===== config.mk =====
export PLATFORM = ihp-sg13g2
export DESIGN_NAME = load_store_unit
export DESIGN_NICKNAME = d
export VERILOG_FILES = /design/src/rtl/load_store_unit.sv
export SDC_FILE = /design/constraint.sdc
export NUM_CORES = 1
export LEC_CHECK = 0
export BUFFER_PORTS_ARGS = -buffer_cell sg13g2_buf_2
export CORE_MARGIN = 20
export CORE_UTILIZATION = 40
export DETAILED_ROUTE_END_ITERATION = 16
export PLACE_DENSITY = 0.66
export SLEW_MARGIN = 20
export SYNTH_ARGS = -nofsm -noshare
export SYNTH_HDL_FRONTEND = slang
export SYNTH_SLANG_ARGS = --single-unit

===== constraint.sdc =====
create_clock -name clock -period 3.5 [get_ports clock]
set_input_delay 0.175 -clock clock [delete_from_list [all_inputs] [get_ports clock]]
set_output_delay 0.175 -clock clock [all_outputs]
set_load 0.05 [all_outputs]

===== src/rtl/load_store_unit.sv =====
// Load/store unit: initiator side of the 64-bit data-memory interface.
// Takes one request at a time, forms the effective address, performs the
// memory access (read-modify-write for sub-doubleword stores) and returns
// a sized, extended load result or an error flag.
module load_store_unit #(
    parameter int DATA_WIDTH     = 64,
    parameter int MEM_INDEX_BITS = 10
) (
    input  logic                  clock,
    input  logic                  reset,
    input  logic                  req_valid,
    output logic                  req_ready,
    input  logic                  is_load,
    input  logic                  is_store,
    input  logic [2:0]            funct3,
    input  logic [DATA_WIDTH-1:0] base,
    input  logic [DATA_WIDTH-1:0] offset,
    input  logic [DATA_WIDTH-1:0] store_data,
    output logic                  resp_valid,
    output logic [DATA_WIDTH-1:0] load_result,
    output logic                  error,
    output logic                  memwrite,
    output logic                  memread,
    output logic [DATA_WIDTH-1:0] add,
    output logic [DATA_WIDTH-1:0] write_data,
    input  logic [DATA_WIDTH-1:0] read_data
);

    typedef enum logic [1:0] {
        S_IDLE  = 2'd0,
        S_READ  = 2'd1,
        S_WRITE = 2'd2,
        S_RESP  = 2'd3
    } state_t;

    state_t                state_q, state_d;
    logic [2:0]            lane_q, lane_d;
    logic [2:0]            funct3_q, funct3_d;
    logic [DATA_WIDTH-1:0] store_data_q, store_data_d;
    logic                  is_load_q, is_load_d;
    logic                  err_q, err_d;
    logic [DATA_WIDTH-1:0] buf_q, buf_d;
    logic [DATA_WIDTH-1:0] add_q, add_d;
    logic [DATA_WIDTH-1:0] write_data_q, write_data_d;

    // Effective address of the presented request; only the low index and
    // lane bits matter, the rest alias.
    logic [DATA_WIDTH-1:0] req_ea;
    logic                  ea_hi_unused;
    logic                  req_misaligned;
    logic                  req_err;

    assign req_ea       = base + offset;
    assign ea_hi_unused = ^req_ea[DATA_WIDTH-1:MEM_INDEX_BITS+3];

    // Legality and alignment of the presented request.
    always_comb begin
        req_misaligned = 1'b0;
        case (funct3[1:0])
            2'b01:   req_misaligned = req_ea[0];
            2'b10:   req_misaligned = |req_ea[1:0];
            2'b11:   req_misaligned = |req_ea[2:0];
            default: req_misaligned = 1'b0;
        endcase
        req_err = (is_load && is_store)
               || (!is_load && !is_store)
               || (is_load && (funct3 == 3'b111))
               || (is_store && funct3[2])
               || req_misaligned;
    end

    // Store lane merge: replace the addressed bytes of the old doubleword
    // with the low bytes of store_data shifted into place.
    logic [DATA_WIDTH-1:0] store_shift;
    logic [DATA_WIDTH-1:0] merged_data;
    logic [7:0]            lane_mask;

    assign store_shift = store_data_q << {lane_q, 3'b000};

    genvar gi;
    generate
        for (gi = 0; gi < 8; gi++) begin : g_lane
            localparam logic [2:0] LANE_IDX = 3'(gi);
            assign lane_mask[gi] =
                (funct3_q[1:0] == 2'b00) ? (lane_q == LANE_IDX) :
                (funct3_q[1:0] == 2'b01) ? (lane_q[2:1] == LANE_IDX[2:1]) :
                (funct3_q[1:0] == 2'b10) ? (lane_q[2] == LANE_IDX[2]) :
                1'b1;
            assign merged_data[gi*8 +: 8] = lane_mask[gi] ? store_shift[gi*8 +: 8]
                                                          : read_data[gi*8 +: 8];
        end
    endgenerate

    // Load extraction from the captured doubleword.
    logic [DATA_WIDTH-1:0] load_shift;
    logic [DATA_WIDTH-1:0] load_ext;

    always_comb begin
        load_shift = buf_q >> {lane_q, 3'b000};
        case (funct3_q)
            3'b000:  load_ext = {{(DATA_WIDTH-8){load_shift[7]}},   load_shift[7:0]};
            3'b001:  load_ext = {{(DATA_WIDTH-16){load_shift[15]}}, load_shift[15:0]};
            3'b010:  load_ext = {{(DATA_WIDTH-32){load_shift[31]}}, load_shift[31:0]};
            3'b100:  load_ext = {{(DATA_WIDTH-8){1'b0}},  load_shift[7:0]};
            3'b101:  load_ext = {{(DATA_WIDTH-16){1'b0}}, load_shift[15:0]};
            3'b110:  load_ext = {{(DATA_WIDTH-32){1'b0}}, load_shift[31:0]};
            default: load_ext = load_shift;
        endcase
    end

    // Next-state logic and request latching.
    always_comb begin
        state_d      = state_q;
        lane_d       = lane_q;
        funct3_d     = funct3_q;
        store_data_d = store_data_q;
        is_load_d    = is_load_q;
        err_d        = err_q;
        buf_d        = buf_q;
        add_d        = add_q;
        write_data_d = write_data_q;
        case (state_q)
            S_IDLE: begin
                if (req_valid) begin
                    lane_d       = req_ea[2:0];
                    funct3_d     = funct3;
                    store_data_d = store_data;
                    is_load_d    = is_load;
                    err_d        = req_err;
                    if (req_err) begin
                        state_d = S_RESP;
                    end else begin
                        add_d = {{(DATA_WIDTH-MEM_INDEX_BITS){1'b0}},
                                 req_ea[MEM_INDEX_BITS+2:3]};
                        if (is_load) begin
                            state_d = S_READ;
                        end else if (funct3[1:0] == 2'b11) begin
                            write_data_d = store_data;
                            state_d      = S_WRITE;
                        end else begin
                            state_d = S_READ;
                        end
                    end
                end
            end
            S_READ: begin
                buf_d = read_data;
                if (is_load_q) begin
                    state_d = S_RESP;
                end else begin
                    write_data_d = merged_data;
                    state_d      = S_WRITE;
                end
            end
            S_WRITE: state_d = S_RESP;
            default: state_d = S_IDLE;
        endcase
    end

    // State and datapath registers with synchronous reset.
    always_ff @(posedge clock) begin
        if (reset) begin
            state_q      <= S_IDLE;
            lane_q       <= '0;
            funct3_q     <= '0;
            store_data_q <= '0;
            is_load_q    <= 1'b0;
            err_q        <= 1'b0;
            buf_q        <= '0;
            add_q        <= '0;
            write_data_q <= '0;
        end else begin
            state_q      <= state_d;
            lane_q       <= lane_d;
            funct3_q     <= funct3_d;
            store_data_q <= store_data_d;
            is_load_q    <= is_load_d;
            err_q        <= err_d;
            buf_q        <= buf_d;
            add_q        <= add_d;
            write_data_q <= write_data_d;
        end
    end

    assign req_ready   = (state_q == S_IDLE);
    assign memread     = (state_q == S_READ);
    assign memwrite    = (state_q == S_WRITE);
    assign resp_valid  = (state_q == S_RESP);
    assign error       = err_q;
    assign load_result = (is_load_q && !err_q) ? load_ext : '0;
    assign add         = add_q;
    assign write_data  = write_data_q;

endmodule

==> flow_summary_export.csv, run 1 <==
group,metric,value,unit
global_route,grt_max_degree,9,
clock_network,clkLatencyLatePin,0.31,ns
clock_network,htreeDepth,2,
clock_network,clkSlewWorstSetupHoldPaths,0.03,ns
detailed_routing,dr_total_vias,15364,
critical_path,worst_setup_path_start_kind,"flop",
global_route,grt_pass1_vias,15324,
critical_path,r2r_end,"write_data[50]",
power_and_ir_drop,seqPwrFrac,51.9,%
power_and_ir_drop,finalPower,6930,uW
clock_network,postCtsSetupBuffers,0,
power_and_ir_drop,clkPwrFrac,28.8,%
clock_network,clk_path_buf_depth,3,
placement,routabilityCongestion,0.611,
synth,ys_seq_area_share,36.9,%
placement,dp_hpwl,69.9,mm
floorplan,well_tap_count,0,
synth,yosys-top-cells-area,"dfrbpq_1, nand2_1, a21oi_1",
global_route,use_metal4,0.851,%
floorplan,num_rows,69,
global_route,antenna_found_initial,0,
clock_network,clock-sinks,212,
placement,io_buffers,304,
worst_hold_path,min_to,"store_data_q[45]",
synth,syn_area_per_cell,14.1,sq um
synth,yosys-top-cells-count,"nand2_1, a21oi_1, buf_1",
global_route,grt_use_metal3,17.8,%
synth,synthDistinctLibCells,40,
floorplan,start_util,40.7,%
synth,syn-instance-count,1998,
layout,diodes,0,
layout,areaGrowthSynthToFinish,17.7,%
detailed_routing,drc,0,
synth,ys_seq_elements,212,
flow_run,drv_cap,0,
clock_network,cts_tree,"built",
critical_path,required,3.32,ns
outcome,run_status,"completed",
floorplan,die_w,305,um
layout,drive_above_1_share,15.2,%
layout,stdcell_count,2512,
critical_path,reg2reg_from,"lane_q[1]",
layout,fillers,4187,
layout,finalNetCount,2776,
critical_path,r2r_setup_slack,1.35,ns
timing,clock_skew,0.00978,ns
global_route,grt-ovfl-total,0,
worst_hold_path,whs_path_depth,3,
synth,ys_dominant_reg_cell,"dfrbpq_1",
critical_path,r2r_cells,12,
timing,fmax,344,MHz
clock_network,hold_buffers,0,
synth,synth.most_common_cell,"nand2_1",
synth,syn_area,28200,sq um
detailed_routing,routed_via_density,6.12,
critical_path,endpoint_kind,"output port",
global_route,busiest_layer,"Metal2",
timing,relSlewSlack,81.4,%
detailed_routing,drtPass1Iterations,6,
floorplan,dieArea,93200,sq um
power_and_ir_drop,p_leak,2.38,uW
power_and_ir_drop,p_comb_share,19.3,%
timing,period_needed,2.91,ns
placement,dpl_cell_area,31700,sq um
critical_path,criticalPathCategory,"flop to output port",
timing,final-setup-viol-count,0,
power_and_ir_drop,p_sw,1670,uW
detailed_routing,routed_wl,81.6,mm
global_route,grt.metal2_usage,26.3,%
detailed_routing,postRouteAntennaNets,0,
floorplan,core_area,69100,sq um
layout,fin_area,33100,sq um
clock_network,cts_made_buffers,32,
global_route,grt_pass1_wl,117,mm
detailed_routing,drt_iter0_drc,1093,
worst_hold_path,hold_path.class,"input pin to flop",
timing,setup_tns,0,ns
timing,drv_fanout,0,
power_and_ir_drop,intPower,5260,uW
placement,place_inst,2478,
timing,worstMarginPinSlew,0.467,ns
timing,rsz0062_at_grt,"false",
power_and_ir_drop,power_density,209,nW/um^2
synth,ys_warn_count,1,
floorplan,io_pins,461,
clock_network,clockRootBuffer,"buf_8",
global_route,grt.total_usage,11.0,%
critical_path,cp_max_fo,8,
floorplan,die_height,305,um
timing,post-route-period-util,83.2,%
timing,drv_slew,0,
detailed_routing,routedWlPerCell,32.5,um
critical_path,critPathLaunch,"lane_q[1]",
power_and_ir_drop,ir_worst_vdd,12.7,mV
layout,fin_util,48.0,%
synth,yosysTopAreaCellShare,36.9,%
clock_network,ctsResizeCount,0,
worst_hold_path,min-delay-start,"store_data[45]",
timing,final_hold_viol_count,0,
critical_path,cp.arrival,2.74,ns
synth,synth.largest_area_cell,"dfrbpq_1",
power_and_ir_drop,swShare,24.1,%
## final cells by class
cell class / count / area, sq um / share of cell area, %
multi-input combinational: 1463 / 15000 / 45.3
sequential: 212 / 10400 / 31.3
timing repair buffer: 523 / 4350 / 13.1
tie: 266 / 1930 / 5.82
clock buffer: 33 / 1390 / 4.19
inverter: 14 / 79.8 / 0.241
clock inverter: 1 / 10.9 / 0.0328
## registers in the layout, indices dropped and copies added, names as in the netlist
signal / count
add: 10
buf_q: 64
error: 1
funct3_q: 3
is_load_q: 1
lane_q: 3
state_q: 2
store_data_q: 64
write_data: 64
## how the worst max path moves through the flow
stage / endpoint / slack (ns) / depth (start not counted)
6_report: load_result[57] / 0.59 / 13
3_3_place_gp: load_result[58] / 1.04 / 13
3_5_place_dp: load_result[57] / 0.96 / 13
2_1_floorplan: load_result[0] / 1.81 / 9
5_1_grt: load_result[61] / 0.36 / 13
4_1_cts: load_result[57] / 0.61 / 13
## critical path, stage by stage, from the launching register on
cell      delay (ns)
dfrbpq_1        0.32
buf_1           0.24
buf_1           0.20
mux2_1          0.20
mux2_1          0.14
o21ai_1         0.14
nor2_1          0.08
mux2_1          0.12
a21oi_1         0.21
buf_1           0.17
buf_1           0.16
buf_1           0.18
a21oi_1         0.10
buf_2           0.16
## logic make-up after synthesis
logic type / synth area share (%)
simple gates: 23.4
compound gates: 15.9
buf+inv: 9.79
flops: 36.9
mux: 12.9
xor+xnor: 1.08
other cells: 0.0516
## layout by cell type, fill, tap and decap left out, drive strengths merged
cell type,synthesis,layout
buf,307,556
nand2,480,480
a21oi,288,288
dfrbpq,212,212
tiehi,1,212
nor2,153,153
mux2,108,108
o21ai,102,102
a22oi,67,67
tielo,1,54
mux4,44,44
nor3,39,39
nand3,33,33
and2,27,27
or2,26,26
nand2b,19,19
nor2b,19,19
inv,14,15
xnor2,13,13
a221oi,13,13
or3,11,11
xor2,8,8
nor4,6,6
nand4,3,3
or4,1,1
and4,1,1
nand3b,1,1
a21o,1,1
## stage by stage
step	worst slack, ns	hold WS [ns]
3_5_place_dp	0.960	0.290
3_3_place_gp	1.04	0.288
2_1_floorplan	1.81	0.277
4_1_cts	0.612	0.0237
5_1_grt	0.355	0.0116
6_report	0.589	0.0471
## routing by layer
metal,routed length [um],vias up
Metal1,-,7652
Metal2,39700,7147
Metal3,37100,551
Metal4,4620,14
Metal5,154,-
## power by group through the flow
stage                     combinational, uW  clock [uW]  sequential [uW]
after floorplan                         944           0             3650
after global placement                 1300           0             3620
after detailed placement               1320           0             3630
after CTS                              1320        2010             3600
after global routing                   1450        2090             3610
final                                  1340        2000             3600
No activity file was read; power rests on OpenSTA's default activity.
==> run 2: changes to the inputs <==
--- a/config.mk
+++ b/config.mk
@@ -5,11 +5,12 @@
 export SDC_FILE = /design/constraint.sdc
 export NUM_CORES = 1
 export LEC_CHECK = 0
+export ABC_AREA = 1
 export BUFFER_PORTS_ARGS = -buffer_cell sg13g2_buf_2
 export CORE_MARGIN = 20
 export CORE_UTILIZATION = 40
 export DETAILED_ROUTE_END_ITERATION = 16
-export PLACE_DENSITY = 0.66
+export PLACE_DENSITY = 0.67
 export SLEW_MARGIN = 20
 export SYNTH_ARGS = -nofsm -noshare
 export SYNTH_HDL_FRONTEND = slang
==> constraint.sdc (replaced) <==
create_clock -name clock -period 2.9 [get_ports clock]
set_input_delay 0.145 -clock clock [delete_from_list [all_inputs] [get_ports clock]]
set_output_delay 0.145 -clock clock [all_outputs]
set_load 0.05 [all_outputs]
==> run 2 against run 1 <==
Effect of this change:
- register-to-register slack worse by 0.73 ns
- synthesized cell count decreased by 2.5%
- critical path depth down 1
- wire length decreased by 2.1%
- worst hold slack worse by 0.012 ns
- core utilization up 1.5 points
- via count about the same
- cell count grew 1.4%
- flip-flop and latch count unchanged
- count of clock-buffer cells in the layout unchanged
- largest power group unchanged
- highest routed layer unchanged
==> flow_summary_export.csv, run 2 <==
group,metric,value,unit
clock_network,clk_path_buf_depth,3,
timing,post-route-period-util,91.6,%
placement,dp_hpwl,68.8,mm
critical_path,r2r_setup_slack,0.62,ns
detailed_routing,drt_iter0_drc,1064,
global_route,grt.total_usage,11.7,%
timing,clock_skew,0.00990,ns
timing,drv_fanout,0,
timing,fmax,376,MHz
global_route,grt_max_degree,9,
layout,diodes,0,
timing,setup_tns,0,ns
detailed_routing,drtPass1Iterations,5,
critical_path,max_stage_delay,0.28,ns
power_and_ir_drop,p_sw,2860,uW
critical_path,criticalPathCategory,"flop to output port",
clock_network,cts_made_buffers,32,
clock_network,cts_tree,"built",
clock_network,clkLatencyLatePin,0.31,ns
synth,yosys-top-cells-area,"dfrbpq_1, a21oi_1, o21ai_1",
global_route,grt-ovfl-total,0,
outcome,run_status,"completed",
power_and_ir_drop,power_density,307,nW/um^2
flow_run,drv_cap,0,
critical_path,crit_top_cell,"buf_1",
clock_network,clock-sinks,212,
synth,yosys-top-cells-count,"a21oi_1, o21ai_1, nand2_1",
floorplan,num_rows,66,
timing,worstMarginPinSlew,0.444,ns
power_and_ir_drop,seqPwrFrac,48.6,%
clock_network,ctsResizeCount,0,
critical_path,cp_max_fo,8,
critical_path,required,2.76,ns
critical_path,crit_slowest_cell,"dfrbpq_1",
critical_path,worst_setup_path_start_kind,"flop",
timing,relSlewSlack,82.3,%
detailed_routing,drc,0,
synth,ys_seq_area_share,40.4,%
detailed_routing,postRouteAntennaNets,0,
power_and_ir_drop,ir_worst_vdd,7.44,mV
placement,io_buffers,304,
global_route,grt_pass1_wl,113,mm
layout,fin_area,31200,sq um
synth,syn_area,25700,sq um
floorplan,io_pins,461,
detailed_routing,dr_total_vias,15379,
critical_path,worstPathCellList,"buf_1, nor2_1, nand2_1, nand3_1, o21ai_1, nand3b_1, nand2_1, a21oi_1, buf_1, buf_1, a21oi_1, buf_2",
layout,stdcell_count,2548,
synth,ys_dominant_reg_cell,"dfrbpq_1",
layout,final_common_cell,"a21oi_1",
timing,drv_slew,0,
floorplan,die_w,293,um
clock_network,hold_buffers,0,
power_and_ir_drop,clkPwrFrac,25.0,%
synth,synth.most_common_cell,"a21oi_1",
global_route,grt_pass1_vias,15089,
detailed_routing,routedWlPerCell,31.3,um
clock_network,clockRootBuffer,"buf_8",
clock_network,htreeDepth,2,
synth,syn_area_per_cell,13.2,sq um
placement,routabilityCongestion,0.589,
layout,fin_util,49.5,%
power_and_ir_drop,intPower,6720,uW
power_and_ir_drop,p_comb_share,26.4,%
layout,mostFrequentLayoutCells,"a21oi_1, o21ai_1, buf_2",
clock_network,clkSlewWorstSetupHoldPaths,0.03,ns
detailed_routing,routed_via_density,6.04,
timing,final_hold_viol_count,0,
critical_path,endpoint_kind,"output port",
floorplan,die_height,293,um
layout,fillers,3857,
placement,dpl_cell_area,29800,sq um
worst_hold_path,hold_path.class,"input pin to flop",
global_route,antenna_found_initial,0,
placement,place_inst,2513,
critical_path,cp.arrival,2.51,ns
synth,synth.largest_area_cell,"dfrbpq_1",
synth,ys_seq_elements,212,
synth,syn-instance-count,1949,
synth,ys_warn_count,1,
clock_network,postCtsSetupBuffers,0,
power_and_ir_drop,swShare,29.8,%
detailed_routing,routed_wl,79.9,mm
timing,final-setup-viol-count,0,
layout,drive_above_1_share,14.3,%
floorplan,dieArea,86100,sq um
layout,areaGrowthSynthToFinish,21.6,%
floorplan,well_tap_count,0,
power_and_ir_drop,p_leak,2.12,uW
synth,yosysTopAreaCellShare,40.4,%
layout,finalNetCount,2812,
floorplan,start_util,40.7,%
synth,synthDistinctLibCells,32,
timing,rsz0062_at_grt,"false",
timing,period_needed,2.66,ns
floorplan,core_area,63100,sq um
## run 2: cell types whose count changed in the layout (fill, tap and decap cells not counted), moves of 24 or more
cell,before,now
a21oi_1,286,328
and2_1,27,3
inv_1,12,157
mux2_1,108,27
mux4_1,44,0
nand2_1,465,297
nand2b_1,18,59
nand3_1,33,82
nor2_1,149,49
o21ai_1,102,324
## run 2: path summary, 6_finish.rpt
kind / startpoint / cells after the start / to
setup / recovery: lane_q[1] / 12 / load_result[50]
hold / removal: read_data[48] / 3 / buf_q[48]
setup reg to reg: lane_q[0] / 12 / write_data[34]
hold reg to reg: add[5] / 2 / add[5]
## run 2: worst max-delay path, delay by kind of cell (launching register included)
family,cells,cell delay (ns)
AOI/OAI and AO/OA,3,0.51
buffers and inverters,4,0.74
DFF,1,0.28
and+or+nand+nor,5,0.66
## run 2: area by class of cell
type                    count  area, sq um  share of cell area, %
clock buffers              33         1390                   4.44
clock inverters             1         10.9                 0.0348
inverters                 163          898                   2.87
multi-input cells        1333        12100                   38.9
flip-flops and latches    212        10400                   33.2
tie cells                 266         1930                   6.18
repair buffers            540         4480                   14.3
## run 2: cell families after synthesis
family / share of synthesized area [%]
buffers and inverters: 12.2
AO/OA/AOI/OAI: 27.3
multiplexers: 1.91
flip-flops: 40.4
other: 0.0565
XOR/XNOR: 0.565
AND/OR/NAND/NOR: 17.5
## run 2: power groups by stage
stage	combinational, uW	clock [uW]	sequential (uW)
4_1_cts	2490	2410	4660
5_1_grt	2740	2510	4680
3_3_place_gp	2440	0	4680
3_5_place_dp	2480	0	4690
6_report	2530	2400	4650
2_1_floorplan	1560	0	4870
## run 2: metrics by stage
step	total power [uW]	setup slack, ns	hold slack (ns)
4_1_cts	9550	0.271	0.00687
5_1_grt	9930	0.0724	0.0189
2_1_floorplan	6430	1.19	0.257
6_report	9590	0.243	0.0353
3_5_place_dp	7170	0.622	0.282
3_3_place_gp	7120	0.676	0.283
## run 2: routing by layer
layer   up-vias  routed length [um]  global-route usage [%]
Metal5        -                  95                       0
Metal4       16                4820                   0.601
Metal3      631               36800                    19.3
Metal2     7068               38100                    27.6
Metal1     7664                   -                       -
